This run uses the IHP SG13G2 PDK with a modified .lib file. The gates' delay, capacitance and power values were changed, so the results differ from those of the original IHP SG13G2. The other PDK files (.lef, .gds, wire RC) are unchanged.

File: src/rtl/fib_sched_if.sv
// Request/response and engine handshake bundle for the fibonacci scheduler.
// The scheduler binds to the slave modport; requesters and the engine sit on the master side.
interface fib_sched_if #(
    parameter int unsigned N_REQ = 4,
    parameter int unsigned WIDTH = 16
);
    logic [N_REQ-1:0]       req_valid;
    logic [N_REQ*WIDTH-1:0] req_din;
    logic [N_REQ-1:0]       req_ack;
    logic [N_REQ-1:0]       rsp_valid;
    logic [WIDTH-1:0]       rsp_data;
    logic                   rsp_err;
    logic                   eng_start;
    logic [WIDTH-1:0]       eng_din;
    logic [WIDTH-1:0]       eng_dout;
    logic                   eng_done;
    logic                   busy;

    modport slave (
        input  req_valid, req_din, eng_dout, eng_done,
        output req_ack, rsp_valid, rsp_data, rsp_err, eng_start, eng_din, busy
    );

    modport master (
        output req_valid, req_din, eng_dout, eng_done,
        input  req_ack, rsp_valid, rsp_data, rsp_err, eng_start, eng_din, busy
    );
endinterface

File: src/rtl/fib_sched.sv
// Round-robin scheduler sharing one fibonacci engine among N_REQ requesters,
// with a start/done handshake, a watchdog timeout and one-cycle response pulses.
module fib_sched #(
    parameter int unsigned N_REQ   = 4,
    parameter int unsigned WIDTH   = 16,
    parameter int unsigned TIMEOUT = 1024
) (
    input  logic        clk,
    input  logic        reset_n,
    fib_sched_if.slave  bus
);
    localparam int unsigned IW = (N_REQ > 1) ? $clog2(N_REQ) : 1;
    localparam int unsigned CW = $clog2(TIMEOUT) + 1;

    typedef enum logic [1:0] {IDLE, ISSUE, RELEASE, RESP} state_t;

    state_t         state;
    logic [IW-1:0]  winner;
    logic [IW-1:0]  last_served;
    logic [IW-1:0]  pick;
    logic           pick_ok;
    logic [CW-1:0]  cnt;
    logic [WIDTH-1:0] result;
    logic           err;
    int unsigned    idx;

    function automatic logic [N_REQ-1:0] onehot(input logic [IW-1:0] i);
        onehot = N_REQ'(1) << i;
    endfunction

    // Round-robin search starting just after the last requester served
    always_comb begin
        pick    = '0;
        pick_ok = 1'b0;
        idx     = 0;
        for (int unsigned k = 0; k < N_REQ; k++) begin
            idx = (32'(last_served) + 32'd1 + k) % N_REQ;
            if (!pick_ok && bus.req_valid[IW'(idx)]) begin
                pick    = IW'(idx);
                pick_ok = 1'b1;
            end
        end
    end

    always_ff @(posedge clk or negedge reset_n) begin
        if (!reset_n) begin
            state         <= IDLE;
            winner        <= '0;
            last_served   <= IW'(N_REQ - 1);
            cnt           <= '0;
            result        <= '0;
            err           <= 1'b0;
            bus.req_ack   <= '0;
            bus.rsp_valid <= '0;
            bus.rsp_data  <= '0;
            bus.rsp_err   <= 1'b0;
            bus.eng_start <= 1'b0;
            bus.eng_din   <= '0;
            bus.busy      <= 1'b0;
        end else begin
            bus.req_ack   <= '0;
            bus.rsp_valid <= '0;
            case (state)
                IDLE: begin
                    if (pick_ok) begin
                        winner        <= pick;
                        bus.eng_din   <= bus.req_din[32'(pick)*WIDTH +: WIDTH];
                        bus.req_ack   <= onehot(pick);
                        bus.eng_start <= 1'b1;
                        bus.busy      <= 1'b1;
                        cnt           <= '0;
                        err           <= 1'b0;
                        state         <= ISSUE;
                    end
                end
                ISSUE: begin
                    if (bus.eng_done) begin
                        result        <= bus.eng_dout;
                        bus.eng_start <= 1'b0;
                        state         <= RELEASE;
                    end else if (cnt == CW'(TIMEOUT - 1)) begin
                        result        <= '0;
                        err           <= 1'b1;
                        bus.eng_start <= 1'b0;
                        state         <= RELEASE;
                    end else begin
                        cnt <= cnt + CW'(1);
                    end
                end
                // Hold until the engine drops done so the next start sees a clean rise
                RELEASE: begin
                    if (!bus.eng_done) begin
                        bus.rsp_valid <= onehot(winner);
                        bus.rsp_data  <= result;
                        bus.rsp_err   <= err;
                        state         <= RESP;
                    end
                end
                RESP: begin
                    bus.rsp_data <= '0;
                    bus.rsp_err  <= 1'b0;
                    last_served  <= winner;
                    bus.busy     <= 1'b0;
                    state        <= IDLE;
                end
                default: state <= IDLE;
            endcase
        end
    end
endmodule

File: src/flat_wrapper.sv
// flat-port wrapper written by rule: the top's interface ports become plain ports
module fib_sched_flat 
#(
    parameter int unsigned N_REQ   = 4,
    parameter int unsigned WIDTH   = 16,
    parameter int unsigned TIMEOUT = 1024
)
  (clk, reset_n, bus_req_valid, bus_req_din, bus_eng_dout, bus_eng_done, bus_req_ack, bus_rsp_valid, bus_rsp_data, bus_rsp_err, bus_eng_start, bus_eng_din, bus_busy);
  fib_sched_if #(.N_REQ(N_REQ), .WIDTH(WIDTH)) bus_i ();
  input  logic clk;
  input  logic reset_n;
  input wire logic [$bits(bus_i.req_valid)-1:0] bus_req_valid;
  input wire logic [$bits(bus_i.req_din)-1:0] bus_req_din;
  input wire logic [$bits(bus_i.eng_dout)-1:0] bus_eng_dout;
  input wire logic [$bits(bus_i.eng_done)-1:0] bus_eng_done;
  output wire logic [$bits(bus_i.req_ack)-1:0] bus_req_ack;
  output wire logic [$bits(bus_i.rsp_valid)-1:0] bus_rsp_valid;
  output wire logic [$bits(bus_i.rsp_data)-1:0] bus_rsp_data;
  output wire logic [$bits(bus_i.rsp_err)-1:0] bus_rsp_err;
  output wire logic [$bits(bus_i.eng_start)-1:0] bus_eng_start;
  output wire logic [$bits(bus_i.eng_din)-1:0] bus_eng_din;
  output wire logic [$bits(bus_i.busy)-1:0] bus_busy;
  assign bus_i.req_valid = bus_req_valid;
  assign bus_i.req_din = bus_req_din;
  assign bus_i.eng_dout = bus_eng_dout;
  assign bus_i.eng_done = bus_eng_done;
  assign bus_req_ack = bus_i.req_ack;
  assign bus_rsp_valid = bus_i.rsp_valid;
  assign bus_rsp_data = bus_i.rsp_data;
  assign bus_rsp_err = bus_i.rsp_err;
  assign bus_eng_start = bus_i.eng_start;
  assign bus_eng_din = bus_i.eng_din;
  assign bus_busy = bus_i.busy;
  fib_sched #(.N_REQ(N_REQ), .WIDTH(WIDTH), .TIMEOUT(TIMEOUT)) u_core (.clk(clk), .reset_n(reset_n), .bus(bus_i));
endmodule
File: config.mk
export PLATFORM = ihp-sg13g2
export DESIGN_NAME = fib_sched_flat
export DESIGN_NICKNAME = d
export VERILOG_FILES = /design/src/rtl/fib_sched_if.sv /design/src/rtl/fib_sched.sv /design/src/flat_wrapper.sv
export SDC_FILE = /design/constraint.sdc
export NUM_CORES = 1
export LEC_CHECK = 0
export ABC_AREA = 0
export BUFFER_PORTS_ARGS = -buffer_cell sg13g2_buf_4
export CAP_MARGIN = 20
export CORE_ASPECT_RATIO = 0.7
export CORE_MARGIN = 25
export CORE_UTILIZATION = 35
export DETAILED_ROUTE_END_ITERATION = 10
export LIB_FILES = /design/modified/sg13g2_stdcell_typ_1p20V_25C.lib
export PLACE_DENSITY = 0.6
export REMOVE_ABC_BUFFERS = 1
export SLEW_MARGIN = 20
export SYNTH_ARGS = -nofsm -noshare
export SYNTH_HDL_FRONTEND = slang
export SYNTH_SLANG_ARGS = --single-unit
File: constraint.sdc
create_clock -name clk -period 2.3 [get_ports clk]
set_clock_uncertainty 0.15 [all_clocks]
set_input_delay 0.23 -clock clk [delete_from_list [all_inputs] [get_ports clk]]
set_output_delay 0.23 -clock clk [all_outputs]
set_load 0.01 [all_outputs]
File: ihp-sg13g2_excerpts/config.mk
# Some lines of ihp-sg13g2/config.mk
# A value set with ?= is a default, which the design's own settings replace.
export DONT_USE_CELLS += \
sg13g2_lgcp_1 \
sg13g2_sighold \
sg13g2_slgcp_1 \
sg13g2_dfrbp_2
export MIN_ROUTING_LAYER    ?= Metal2
export MAX_ROUTING_LAYER    ?= Metal5
File: ihp-sg13g2_excerpts/tech.lef
# Some lines of ihp-sg13g2/lef/sg13g2_tech.lef
LAYER Metal2
  TYPE ROUTING ;
  DIRECTION VERTICAL ;
  PITCH 0.48 ;
  WIDTH 0.20 ;
END Metal2
LAYER Metal3
  TYPE ROUTING ;
  DIRECTION HORIZONTAL ;
  PITCH 0.42 ;
  WIDTH 0.20 ;
END Metal3
LAYER Metal4
  TYPE ROUTING ;
  DIRECTION VERTICAL ;
  PITCH 0.48 ;
  WIDTH 0.20 ;
END Metal4
LAYER Metal5
  TYPE ROUTING ;
  DIRECTION HORIZONTAL ;
  PITCH 0.42 ;
  WIDTH 0.20 ;
END Metal5
# Some lines of ihp-sg13g2/lef/sg13g2_stdcell.lef
SITE CoreSite
  CLASS CORE ;
  SIZE 0.48 BY 3.78 ;
END CoreSite
File: ihp-sg13g2_excerpts/setRC.tcl
# Some lines of ihp-sg13g2/setRC.tcl
# kohm/um and pF/um, for estimates until the routed wires are extracted.
set_layer_rc -layer Metal2 -resistance 2.53519E-03 -capacitance 1.69121E-04
set_layer_rc -layer Metal3 -resistance 1.54329E-03 -capacitance 1.82832E-04
set_layer_rc -layer Metal4 -resistance 6.31424E-04 -capacitance 1.66454E-04
set_layer_rc -layer Metal5 -resistance 6.84051E-04 -capacitance 8.57431E-05
set_wire_rc -signal -resistance 2.07259E-03 -capacitance 1.73072E-04
set_wire_rc -clock -resistance 2.48603E-03 -capacitance 1.44812E-04
File: ihp-sg13g2_excerpts/modified/cells.lib
/* modified .lib (not the original values) */
/* Excerpt of the modified library that the flow read. It holds, for a selection of cell families,
   the type with the most total area after synthesis (run 1). Some cells of the worst setup path
   after layout (run 1) are included. Some of that path's arcs have their delay table, with only the
   index points near the path's slews and loads. Of an arc's conditions, only those that set its
   delay on the path are kept. Further tables are examples, with their first few index points only.
   Other cells, attributes and tables are omitted. */
/* /design/modified/sg13g2_stdcell_typ_1p20V_25C.lib (modified) */
library (sg13g2_stdcell_typ_1p20V_25C) {
  delay_model : table_lookup;
  capacitive_load_unit (1,pf);
  leakage_power_unit : "1pW";
  time_unit : "1ns";
  voltage_unit : "1V";
  nom_voltage : 1.2;
  power_lut_template (POWER_7x7ds1) {
    variable_1 : input_transition_time;
    variable_2 : total_output_net_capacitance;
  }
  lu_table_template (TIMING_DELAY_7x7ds1) {
    variable_1 : input_net_transition;
    variable_2 : total_output_net_capacitance;
  }
  power_lut_template (passive_POWER_7x1ds1) {
    variable_1 : input_transition_time;
  }
  cell (sg13g2_a22oi_1) {
    area : 10.8486;
    cell_leakage_power : 206.909;
    pin (Y) {
      direction : "output";
      function : "!((A1*A2)+(B1*B2))";
      timing () {
        related_pin : "B1";
        timing_sense : negative_unate;
        timing_type : combinational;
        when : "(A1 * !A2)";
        cell_rise (TIMING_DELAY_7x7ds1) {
          index_1 ("0.0186, 0.0966");
          index_2 ("0.001, 0.0234, 0.039");
          values ( \
            "0.0649939, 0.215785, 0.318614", \
            "0.0998567, 0.256759, 0.359906" \
          );
        }
      }
      internal_power () {
        related_pin : "B2";
        rise_power (POWER_7x7ds1) {
          index_1 ("0.0186, 0.0966, 0.174");
          index_2 ("0.001, 0.0234");
          values ( \
            "0.00304233, 0.00332961", \
            "0.002731, 0.00306377", \
            "0.00279261, 0.00304095" \
          );
        }
      }
    }
    pin (A1) {
      direction : "input";
      capacitance : 0.00310361;
    }
    pin (A2) {
      direction : "input";
      capacitance : 0.00309569;
    }
    pin (B1) {
      direction : "input";
      capacitance : 0.00303787;
    }
    pin (B2) {
      direction : "input";
      capacitance : 0.00301539;
    }
  }
  cell (sg13g2_and2_1) {
    area : 9.072;
    cell_leakage_power : 225.68;
    pin (X) {
      direction : "output";
      function : "(A*B)";
      timing () {
        related_pin : "A";
        timing_sense : positive_unate;
        timing_type : combinational;
        cell_rise (TIMING_DELAY_7x7ds1) {
          index_1 ("0.0186, 0.0966");
          index_2 ("0.001, 0.0234, 0.039");
          values ( \
            "0.0636456, 0.129679, 0.171634", \
            "0.0945477, 0.161515, 0.203397" \
          );
        }
      }
    }
    pin (A) {
      direction : "input";
      capacitance : 0.00333075;
    }
    pin (B) {
      direction : "input";
      capacitance : 0.00332232;
    }
  }
  cell (sg13g2_buf_1) {
    area : 7.2576;
    cell_leakage_power : 190.848;
    pin (X) {
      direction : "output";
      function : "A";
      timing () {
        related_pin : "A";
        timing_sense : positive_unate;
        timing_type : combinational;
        cell_fall (TIMING_DELAY_7x7ds1) {
          index_1 ("0.174, 0.3294");
          index_2 ("0.001, 0.0234");
          values ( \
            "0.117017, 0.181445", \
            "0.147325, 0.215994" \
          );
        }
      }
    }
    pin (A) {
      direction : "input";
      capacitance : 0.00199178;
    }
  }
  cell (sg13g2_dfrbpq_1) {
    area : 48.9888;
    cell_leakage_power : 1312.03;
    pin (Q) {
      direction : "output";
      function : "IQ";
      timing () {
        related_pin : "CLK";
        timing_sense : non_unate;
        timing_type : rising_edge;
        cell_rise (TIMING_DELAY_7x7ds1) {
          index_1 ("0.0186, 0.0966, 0.174");
          index_2 ("0.001, 0.0234, 0.039, 0.0648");
          values ( \
            "0.198516, 0.281376, 0.336387, 0.427662", \
            "0.246231, 0.329822, 0.38498, 0.4758", \
            "0.278831, 0.362268, 0.417412, 0.508218" \
          );
        }
      }
    }
    pin (CLK) {
      direction : "input";
      capacitance : 0.00324053;
      internal_power () {
        rise_power (passive_POWER_7x1ds1) {
          index_1 ("0.0186, 0.0966");
          values ( \
            "0.00740136, 0.00714254" \
          );
        }
      }
    }
    pin (D) {
      direction : "input";
      capacitance : 0.00166096;
    }
    pin (RESET_B) {
      direction : "input";
      capacitance : 0.00595139;
    }
    ff (IQ,IQN) {
      clear : "RESET_B'";
      clocked_on : "CLK";
      next_state : "D";
    }
  }
  cell (sg13g2_inv_1) {
    area : 5.4432;
    cell_leakage_power : 78.124;
    pin (Y) {
      direction : "output";
      function : "!(A)";
      timing () {
        related_pin : "A";
        timing_sense : negative_unate;
        timing_type : combinational;
        cell_fall (TIMING_DELAY_7x7ds1) {
          index_1 ("0.0966, 0.174");
          index_2 ("0.001, 0.0234, 0.039");
          values ( \
            "0.040081, 0.119028, 0.157037", \
            "0.0509109, 0.153414, 0.198134" \
          );
        }
      }
    }
    pin (A) {
      direction : "input";
      capacitance : 0.00381371;
    }
  }
  cell (sg13g2_mux2_1) {
    area : 18.144;
    cell_leakage_power : 379.362;
    pin (X) {
      direction : "output";
      function : "(!S*A0)+(S*A1)";
      timing () {
        related_pin : "A0";
        timing_sense : positive_unate;
        timing_type : combinational;
        cell_rise (TIMING_DELAY_7x7ds1) {
          index_1 ("0.0186, 0.0966, 0.174");
          index_2 ("0.001, 0.0234, 0.039");
          values ( \
            "0.0863164, 0.163473, 0.211971", \
            "0.125117, 0.202637, 0.251241", \
            "0.151521, 0.230016, 0.278776" \
          );
        }
      }
    }
    pin (A0) {
      direction : "input";
      capacitance : 0.00369813;
    }
    pin (A1) {
      direction : "input";
      capacitance : 0.00383653;
    }
    pin (S) {
      direction : "input";
      capacitance : 0.00671691;
    }
  }
  cell (sg13g2_nand4_1) {
    area : 10.8864;
    cell_leakage_power : 208.784;
    pin (Y) {
      direction : "output";
      function : "!(A*B*C*D)";
      timing () {
        related_pin : "A";
        timing_sense : negative_unate;
        timing_type : combinational;
        cell_fall (TIMING_DELAY_7x7ds1) {
          index_1 ("0.0966, 0.174");
          index_2 ("0.001, 0.0234");
          values ( \
            "0.132421, 0.428507", \
            "0.161708, 0.481365" \
          );
        }
      }
    }
    pin (A) {
      direction : "input";
      capacitance : 0.00338782;
    }
    pin (B) {
      direction : "input";
      capacitance : 0.0035522;
    }
    pin (C) {
      direction : "input";
      capacitance : 0.0035743;
    }
    pin (D) {
      direction : "input";
      capacitance : 0.00353922;
    }
  }
  cell (sg13g2_nor2_1) {
    area : 7.2576;
    cell_leakage_power : 120.239;
    pin (Y) {
      direction : "output";
      function : "!(A+B)";
    }
    pin (A) {
      direction : "input";
      capacitance : 0.00264539;
    }
    pin (B) {
      direction : "input";
      capacitance : 0.00253958;
    }
  }
  cell (sg13g2_nor4_2) {
    area : 21.7728;
    pin (Y) {
      direction : "output";
      function : "!(A+B+C+D)";
      timing () {
        related_pin : "B";
        timing_sense : negative_unate;
        timing_type : combinational;
        cell_rise (TIMING_DELAY_7x7ds1) {
          index_1 ("0.3294, 0.6408");
          index_2 ("0.001, 0.0468");
          values ( \
            "0.258263, 0.708805", \
            "0.299714, 0.816981" \
          );
        }
      }
    }
    pin (A) {
      direction : "input";
      capacitance : 0.00501023;
    }
    pin (B) {
      direction : "input";
      capacitance : 0.00497393;
    }
    pin (C) {
      direction : "input";
      capacitance : 0.00493469;
    }
    pin (D) {
      direction : "input";
      capacitance : 0.00481455;
    }
  }
  cell (sg13g2_o21ai_1) {
    area : 9.072;
    cell_leakage_power : 262.145;
    pin (Y) {
      direction : "output";
      function : "!((A1+A2)*B1)";
      timing () {
        related_pin : "A2";
        timing_sense : negative_unate;
        timing_type : combinational;
        cell_fall (TIMING_DELAY_7x7ds1) {
          index_1 ("0.174, 0.3294, 0.6408");
          index_2 ("0.039, 0.0648");
          values ( \
            "0.260435, 0.366064", \
            "0.314096, 0.426912", \
            "0.399932, 0.529773" \
          );
        }
      }
      internal_power () {
        related_pin : "B1";
        rise_power (POWER_7x7ds1) {
          index_1 ("0.0186, 0.0966");
          index_2 ("0.001, 0.0234, 0.039");
          values ( \
            "0.00122556, 0.00159721, 0.00159169", \
            "0.00111457, 0.0014264, 0.00145461" \
          );
        }
      }
    }
    pin (A1) {
      direction : "input";
      capacitance : 0.00293325;
    }
    pin (A2) {
      direction : "input";
      capacitance : 0.00290632;
    }
    pin (B1) {
      direction : "input";
      capacitance : 0.00279238;
    }
  }
  cell (sg13g2_or4_1) {
    area : 14.5152;
    cell_leakage_power : 167.547;
    pin (X) {
      direction : "output";
      function : "(A+B+C+D)";
      timing () {
        related_pin : "A";
        timing_sense : positive_unate;
        timing_type : combinational;
        cell_rise (TIMING_DELAY_7x7ds1) {
          index_1 ("0.0186, 0.0966, 0.174");
          index_2 ("0.001, 0.0234, 0.039");
          values ( \
            "0.109431, 0.222249, 0.293829", \
            "0.179221, 0.291791, 0.363395", \
            "0.227446, 0.342018, 0.413361" \
          );
        }
      }
    }
    pin (A) {
      direction : "input";
      capacitance : 0.00258785;
    }
    pin (B) {
      direction : "input";
      capacitance : 0.00249715;
    }
    pin (C) {
      direction : "input";
      capacitance : 0.00246439;
    }
    pin (D) {
      direction : "input";
      capacitance : 0.00238229;
    }
  }
}
(results with the modified .lib)
======== Word level (Yosys, flattened, before mapping) ========
Index checks and enable logic that the tools add are counted.
operators by class
  add/sub/neg operators ................... 5
  magnitude comparators ................... 4
  equality and inequality tests ........... 10
  shift operators ......................... 3
  muxes and demuxes ....................... 44
  reduce and logical (&&, ||, !) cells .... 19
operator list
  operator               count
  $shiftx 64x7->16       1
  $mux 16                3
  $mux 11                3
  $pmux 16 s2            1
  $pmux 11 s2            1
  $mux 2                 8
  $mux 4                 4
  $mux 1                 15
  $lt 2x3->1 const B     4
  $add 11x1->11 const B  1
  $eq 11x10->1 const B   1
  $bmux 1 s2             4
  $pmux 1 s2             4
  $pmux 2 s4             1
  $reduce_and 2->1       4
  $reduce_and 4->1       2
  $reduce_bool 2->1      4
  $shl 1x2->4 const A    2
  $ne 2x2->1 const B     3
  $reduce_and 3->1       2
  $add 2x1->2 const B    2
  $add 2x2->2 const B    2
  $eq 2x2->1 const B     2
  $ne 2x1->1 const B     2
  5 further kinds        9
storage, ports and cells
  flip-flop bits (word level) ............. 77
  input port bits ......................... 87
  output and inout bits ................... 43
  logic and storage cells ................. 98

======== Logic depth before layout (Yosys ltp) ========
Gate-level depths: netlist (run 1).
  depth after elaboration ................. 16
  gate-level depth with buffers ........... 8
  gate-level depth less buffers ........... 5

======== Least setup slack after synthesis (run 1) ========
Ideal clock, no wire load.
  kind .................................... register -> register
  start point ............................. register u_core.cnt[0]
  end point ............................... register u_core.cnt[6]
  library setup time ...................... 163 ps
  arrival time ............................ 1477 ps
  required time ........................... 1987 ps
  path slack .............................. 510 ps
  cell stages (with the launch flop) ...... 7
  buffers on the path ..................... 1
  clock period less this slack ............ 1790 ps
  cells stage by stage .................... dfrbpq_1 buf_16 nand4_1 or4_1 nand2_2 or3_1 a21oi_1
on the way
  cells in the longest elaborated chain, start to end .. 4
  elaborated cells between the ends (all ways) .. 7
  those cells by class .................... add/sub (1); eq/ne (2); mux (3); reduce/logical (1)
ends and longest elaborated chain
  what                    RTL line         text
  from (decl)             fib_sched.sv:22  logic [CW-1:0] cnt;
  from (signal assigned)  fib_sched.sv:87  cnt <= cnt + CW'(1);
  $add 11x1->11           fib_sched.sv:87
  $mux 11                 fib_sched.sv:81  end else if (cnt == CW'(TIMEOUT - 1)) begin
  $mux 11                 fib_sched.sv:77  if (bus.eng_done) begin
  $pmux 11 s2             fib_sched.sv:63  case (state)
Parallel ways exist; a longest one is shown, timed or not. The select of a mux whose other input is x is not followed.
A chain may end at the register's enable or synchronous reset.

======== Worst setup path in the final report (run 1) ========
  start point ............................. register u_core.cnt[1]
  end point ............................... register u_core.result[2]
on the way
  cells in the longest elaborated chain, start to end .. 3
ends and longest elaborated chain
  what                         RTL line         text
  $eq 11x10->1                 fib_sched.sv:81
  $reduce_bool 2->1 (no line)  n/a
  $reduce_and 2->1 (no line)   n/a
  to (signal assigned)         fib_sched.sv:78  result <= bus.eng_dout;
  to (decl)                    fib_sched.sv:23  logic [WIDTH-1:0] result;
No other way between the ends.

======== Use of the excerpt's cells after synthesis (run 1) ========
cells by type
  cell                           count  area of all instances (sq um)
  dfrbpq_1                       77     3772.1
  a22oi_1                        43     466.5
  o21ai_1                        35     317.5
  inv_1                          54     293.9
  nor2_1                         31     225.0
  nand4_1                        20     217.7
  buf_1                          23     166.9
  and2_1                         13     117.9
  mux2_1                         1      18.1
  or4_1                          1      14.5
  types not in the excerpt (20)  104    1124.9
  total                          402    6735.2

======== Cell delays on the worst setup path of the routed design (run 1) ========
Extracted parasitics: loads include the wires, and delays are computed at the effective capacitance, not at the whole load.
launch
  kind .................................... register -> register
  launch clock arrival .................... 0.3054 ns
arcs
  cell      arc       edges         input wire delay (ns)  input transition (ns)  output load (pF)  arc delay (ns)
  dfrbpq_1  CLK -> Q  rise -> rise  0.0000                 0.0301                 0.0284            0.3060
  nand4_1   A -> Y    rise -> fall  0.0004                 0.1535                 0.0164            0.3692
  nor4_2    B -> Y    fall -> rise  0.0002                 0.3476                 0.0119            0.3684
  o21ai_1   A2 -> Y   rise -> fall  0.0002                 0.2719                 0.0411            0.3024
  buf_1     A -> X    fall -> fall  0.0004                 0.2848                 0.0204            0.1969
  a22oi_1   B1 -> Y   fall -> rise  0.0003                 0.0847                 0.0046            0.1197
  inv_1     A -> Y    rise -> fall  0.0000                 0.0974                 0.0032            0.0479
end of the path
  arrival time ............................ 2.0173 ns
  required time ........................... 2.3107 ns
  path slack .............................. 0.2934 ns

(results with the modified .lib)
==> results of run 1 <==
-- cell families (layout without fill, tap and decap cells) --
family                 count (synthesis)  after routing  synth area share (%)
flip-flops                            77             77                  56.0
buffers and inverters                 83            275                  8.19
AND/OR/NAND/NOR                      126            126                  17.2
multiplexers                           1              1                 0.269
AO/OA/AOI/OAI                        115            115                  18.3
-- state kept, by name, indices dropped and copies added, names as in the netlist --
| name | flops |
|---|---|
| u_core.winner | 2 |
| u_core.bus.req_ack | 4 |
| u_core.last_served | 2 |
| u_core.bus.busy | 1 |
| u_core.bus.eng_din | 16 |
| u_core.bus.eng_start | 1 |
| u_core.cnt | 11 |
| u_core.bus.rsp_data | 16 |
| u_core.state | 2 |
| u_core.bus.rsp_err | 1 |
| u_core.err | 1 |
| u_core.result | 16 |
| u_core.bus.rsp_valid | 4 |
-- layout make-up --
class                   count  area [µm²]  area share (%)
flip-flops and latches     77        3770            38.2
repair buffers            201        2590            26.3
multi-input cells         242        2420            24.5
inverters                  54         294            2.98
clock buffers              20         793            8.03
-- cell usage in the layout, fill, tap and decap left out, types with 5 or more instances in the layout --
cell and instances:
nand2_1 20, nor2_1 31, and2_1 13, buf_1 51, a21oi_1 15, buf_4 132
o21ai_1 35, a22oi_1 43, nand3_1 6, dlygate4sd3_1 20, a221oi_1 17, buf_16 16
nand4_1 20, nor3_1 5, inv_1 54, dfrbpq_1 77, nand3b_1 5
-- worst max-delay path by stage --
| stage | from | end | cells past startpoint |
|---|---|---|---|
| after floorplan | bus_req_valid[3] | u_core.bus.eng_din[10]$_DFFE_PN0P_ | 4 |
| after global placement | u_core.cnt[1]$_DFFE_PN0P_ | u_core.result[3]$_DFFE_PN0P_ | 6 |
| after detailed placement | u_core.cnt[1]$_DFFE_PN0P_ | u_core.result[1]$_DFFE_PN0P_ | 6 |
| after CTS | u_core.cnt[1]$_DFFE_PN0P_ | u_core.result[2]$_DFFE_PN0P_ | 6 |
| after global routing | u_core.cnt[1]$_DFFE_PN0P_ | u_core.result[11]$_DFFE_PN0P_ | 6 |
| final | u_core.cnt[1]$_DFFE_PN0P_ | u_core.result[2]$_DFFE_PN0P_ | 6 |
-- what timing repair did --
item	CTS	global route
endpoints found under the hold margin	20	0
hold buffers	20	0
setup buffers	0	0
endpoints found under the setup margin	0	11
resized for setup	0	1
-- where the power goes --
group	switching, W	internal [W]
Combinational	0.000805	0.000603
Clock	0.000435	0.000858
Sequential	0.000182	0.00165
Total	0.00142	0.00311
-- layer usage --
layer | wire length, µm | up-vias | share of wire (%) | GRT usage, %
Metal5 | 12 | - | 0.070 | 0
Metal4 | 261 | 3 | 1.5 | 0
Metal3 | 7240 | 36 | 42 | 10.1
Metal2 | 9620 | 1643 | 56 | 16.7
Metal1 | - | 1865 | - | -
-- metrics by stage --
stage               hold slack, ns  setup WS (ns)  TNS, ns  std cells  power (W)
floorplan                    0.166         -0.473    -8.30        373    0.00253
detailed placement           0.223          0.206        0        554    0.00326
global placement             0.218          0.298        0        554    0.00325
finish                      0.0113          0.293        0        594    0.00453
global route               0.00113         0.0863        0        594    0.00486
CTS                      0.0000816          0.198        0        594    0.00460
-- critical path, cell delays in order (launching register included) --
cell and delay, ns:
dfrbpq_1 0.31, nand4_1 0.37, nor4_2 0.37, o21ai_1 0.30, buf_1 0.20, a22oi_1 0.12, inv_1 0.05
==> results.ini, run 1 <==
[status]
status = complete, but fails checks
violations = max-fanout violations

[clock_network]
cts_max_path_buffers = 2
numCtsBuffers = 17
insertion_delay_ns = 0.31
htree_levels = 4
clock-sinks = 77
cts_root_buf = buf_8
clk_pin_slew_ns = 0.03
cts_tree = built

[critical_path]
cp_max_fo = 8
crit_path_end_kind = flip-flop
ff2ff_setup_slack_ns = 0.29
ff2ff_path_depth = 6
r2r-end = u_core.result[2]$_DFFE_PN0P_
crit_type = flip-flop to flip-flop
crit_arrival_ns = 2.02
r2r-start = u_core.cnt[1]$_DFFE_PN0P_
cp.required_ns = 2.31
start_kind = flip-flop

[final_layout]
fillers = 1038
drive_gt1_share_pct = 26.4
post-route-util_pct = 52.7
syn_to_final_growth_pct = 46.6
nets = 680
diodes = 0
final_area_mm2 = 0.00988

[synthesis]
yosys-top-cells-area = dfrbpq_1 56%, a22oi_1 6.9%, o21ai_1 4.7%
ys_types = 30
synth_top_area_cell = dfrbpq_1
ys_seq_elements = 77
synth_top_cell_area_share_pct = 56.0
synth_flop_cell = dfrbpq_1
yosysWarnings = 1
ys_seq_area_share_pct = 56.0
synth_cells = 402
avgSynthCellArea_um2 = 16.8
syn-cell-area_mm2 = 0.00674
synthTopCellsByCount = 77 x dfrbpq_1, 54 x inv_1, 43 x a22oi_1
yosysMostFrequentCell = dfrbpq_1

[sta]
maxSlewHeadroom_pct = 80.1
drv_fanout = 1
finalHoldViolCount = 0
worst_pin_slew_ns = 0.500
fin_crit_ns = 2.01
rsz0062_at_grt = no
maxSlewViolCount = 0
finalCritPeriodShare_pct = 87.2
setup_viol = 0
fmax_ghz = 0.498

[pwr]
total_leakage_power_nw = 1020
p_per_area_mw_per_mm2 = 459
vdd_ir_drop_max_uv = 5800

[placed_design]
gp_congestion = 0.511
place_area_mm2 = 0.00875
numPortBuffers = 129
place_hpwl_mm = 14.1

[global_routing]
grt_pass1_wl_mm = 26.6
antenna_found_initial = 0
grt_usage_pct = 6.54
grt_max_degree = 17
grt_pass1_vias = 3805
grt_overflow = 0

[floorplan]
die_width_um = 216
rows = 30
ioPinCount = 130
die_area_mm2 = 0.0358
start_util_pct = 36.0
die_h_um = 166
taps = 0
core_area_mm2 = 0.0187

[worst_hold_path]
worstHoldPathCells = 3
min_to = u_core.result[12]$_DFFE_PN0P_
holdCritPathClass = primary input to flip-flop
hp-start = bus_eng_dout[12]

[routing]
drt_iter0_markers = 176
dr.pass1.iters = 4
wl_per_cell_um = 28.8
vias = 3547
wl_mm = 17.1
drc = 0
ant_nets = 0
viasPerCell = 5.97

[job]
cap_violations = 0

(Power assumes the default switching activity.)
==> inputs of run 2 (changes only) <==
CORE_UTILIZATION = 25   (was 35)
PLACE_DENSITY = 0.46   (was 0.6)
(results with the modified .lib)
==> run 2 against run 1 <==
- register-to-register slack better by 0.04 ns
- combinational power is 3% higher
- die area is 29% higher
- critical endpoint is now u_core.result[9]$_DFFE_PN0P_
- count of clock-buffer cells in the layout stayed put
- via count is 2.5% lower
- cell count is 0.17% higher
- wire length is 5.4% higher
- cell area is 0.62% higher
- the flow still finishes with violations (max-fanout violations)
- non-clock buffer count is 1 higher
- critical path depth is 1 higher
- largest cell class unchanged
- maximum frequency is 2.1% higher
==> results.ini, run 2 (synthesis gave the netlist of run 1 again) <==
[placed_design]
place_area_mm2 = 0.00875  ; about the same
dp.cells = 550  ; -0.72%
gp_congestion = 0.500  ; -2.2%
numPortBuffers = 129  ; unchanged
place_hpwl_mm = 14.9  ; +5.9%

[global_routing]
grt.busiest_layer = Metal2
grt_pass1_wl_mm = 28.0  ; +5.6%
antenna_found_initial = 0  ; unchanged
grt_pass1_vias = 3843  ; +1.0%
grt_max_degree = 17  ; unchanged
use_metal2_pct = 13.1  ; -3.6 points
grt_usage_pct = 5.28  ; -1.3 points
use_metal4_pct = 0  ; unchanged
grt_overflow = 0  ; unchanged
grt.metal3_usage_pct = 8.44  ; -1.7 points

[sta]
maxSlewViolCount = 0  ; unchanged
worst_pin_slew_ns = 0.445  ; -0.0545 ns
rsz0062_at_grt = no
fmax_ghz = 0.509  ; +2.1%
setup_viol = 0  ; unchanged
fin_crit_ns = 1.96  ; -0.0420 ns
maxSlewHeadroom_pct = 82.2  ; +2.2 points
finalCritPeriodShare_pct = 85.4  ; -1.8 points
finalSetupTns_ns = 0  ; unchanged
finalHoldViolCount = 0  ; unchanged
drv_fanout = 1  ; unchanged

[routing]
dr.pass1.iters = 4  ; unchanged
ant_nets = 0  ; unchanged
drt_iter0_markers = 197  ; +12%
wl_mm = 18.1  ; +5.4%
drc = 0  ; unchanged
wl_per_cell_um = 30.3  ; +5.2%
vias = 3457  ; -2.5%
viasPerCell = 5.81  ; -2.7%

[pwr]
total_leakage_power_nw = 1690  ; +66%
p_per_area_mw_per_mm2 = 462  ; +0.71%
p_int_w = 0.00313  ; +0.58%
p_comb_share_pct = 31.6  ; +0.5 points
p_clk_share_pct = 28.4  ; about the same
switching_power_w = 0.00146  ; +3.0%
finalPower_w = 0.00459  ; +1.3%
switching_share_pct = 31.8  ; +0.50 points
seq_power_share_pct = 40.0  ; -0.4 points
vdd_ir_drop_max_uv = 5450  ; -5.9%

[critical_path]
ff2ff_path_depth = 7  ; +1
critPathCapture = u_core.result[9]$_DFFE_PN0P_
critPathLaunch = u_core.cnt[1]$_DFFE_PN0P_
start_kind = flip-flop
cp_max_fo = 7  ; -1
cp.required_ns = 2.31  ; about the same
r2r-end = u_core.result[9]$_DFFE_PN0P_
ff2ff_setup_slack_ns = 0.34  ; +0.04 ns
crit_path_end_kind = flip-flop
crit_arrival_ns = 1.98  ; -0.04 ns
r2r-start = u_core.cnt[1]$_DFFE_PN0P_
crit_type = flip-flop to flip-flop

[clock_network]
insertion_delay_ns = 0.31  ; about the same
clk_pin_slew_ns = 0.03  ; about the same
htree_levels = 4  ; unchanged
cts_max_path_buffers = 2  ; unchanged
cts_root_buf = buf_8
cts_tree = built
cts_resized = 0  ; unchanged
clock-sinks = 77  ; unchanged
numCtsBuffers = 17  ; unchanged

[final_layout]
stdcell_count = 595  ; +0.17%
reg_top3 = u_core.bus.eng_din (16), u_core.bus.rsp_data (16), u_core.result (16)
diodes = 0  ; unchanged
drive_gt1_share_pct = 27.1  ; +0.63 points
post-route-util_pct = 38.4  ; -14 points
multiInputGateArea_mm2 = 0.00241  ; -0.45%
nets = 681  ; +0.15%
final_common_cell = buf_4
final_area_mm2 = 0.00994  ; +0.62%
regArea_mm2 = 0.00377  ; unchanged
syn_to_final_growth_pct = 47.5
layout_common_cells = 132 x buf_4, 77 x dfrbpq_1, 54 x inv_1
fillers = 1598  ; +54%

[floorplan]
taps = 0  ; unchanged
die_h_um = 187  ; +13%
die_width_um = 246  ; +14%
rows = 35  ; +17%
ioPinCount = 130  ; unchanged
die_area_mm2 = 0.0461  ; +29%
core_area_mm2 = 0.0258  ; +38%
start_util_pct = 26.1  ; -9.9 points

[status]
status = complete, but fails checks
violations = max-fanout violations

[worst_hold_path]
holdCritPathClass = primary input to flip-flop
worstHoldPathCells = 2  ; -1

[job]
cap_violations = 0  ; unchanged

==> run 2: area by class of cell <==
cell class / count / area share, %
sequential: 77 / 38.0
timing repair buffer: 202 / 26.8
clock buffer: 20 / 7.98
inverter: 54 / 2.96
multi-input combinational: 242 / 24.3
==> run 2: power by group through the flow <==
stage / clock (W) / sequential (W) / combinational (W)
finish: 0.00130 / 0.00184 / 0.00145
detailed placement: 0 / 0.00185 / 0.00146
CTS: 0.00133 / 0.00184 / 0.00149
global placement: 0 / 0.00185 / 0.00146
floorplan: 0 / 0.00186 / 0.000674
global route: 0.00138 / 0.00188 / 0.00166
==> run 2: timing repair <==
item,in CTS,in global routing
endpoints found under the setup margin,0,14
hold endpoints to repair,24,0
setup buffers,0,2
hold buffers,23,0
==> run 2: through the flow <==
| step | hold slack (ns) | setup WS (ns) |
|---|---|---|
| 3_5_place_dp | 0.223 | 0.158 |
| 5_1_grt | 0.0154 | 0.114 |
| 4_1_cts | 0.000976 | 0.126 |
| 2_1_floorplan | 0.166 | -0.473 |
| 6_report | 0.00774 | 0.335 |
| 3_3_place_gp | 0.222 | 0.177 |
==> run 2: metal layers <==
metal   part of all wire (%)  wire length [µm]
Metal5                     0                 0
Metal4                   1.1               199
Metal3                    43              7690
Metal2                    56             10200
==> run 2: how the worst min path moves through the flow <==
| stage | startpoint | to | slack, ns |
|---|---|---|---|
| after global routing | bus_eng_done | u_core.bus.rsp_valid[0]$_DFF_PN0_ | 0.02 |
| after detailed placement | u_core.bus.rsp_data[7]$_DFFE_PN0P_ | u_core.bus.rsp_data[7]$_DFFE_PN0P_ | 0.22 |
| after global placement | u_core.result[1]$_DFFE_PN0P_ | u_core.result[1]$_DFFE_PN0P_ | 0.22 |
| after CTS | bus_eng_done | u_core.bus.rsp_valid[0]$_DFF_PN0_ | 0.001 |
| after floorplan | bus_eng_done | u_core.bus.rsp_valid[0]$_DFF_PN0_ | 0.17 |
| final | bus_eng_done | u_core.bus.rsp_valid[0]$_DFF_PN0_ | 0.008 |
==> run 2: worst max-delay path, stage by stage, from the launching register on <==
cell	delay [ns]
dfrbpq_1	0.31
nand4_1	0.21
buf_2	0.14
nor4_1	0.34
o21ai_1	0.27
buf_1	0.21
a22oi_1	0.14
inv_1	0.05
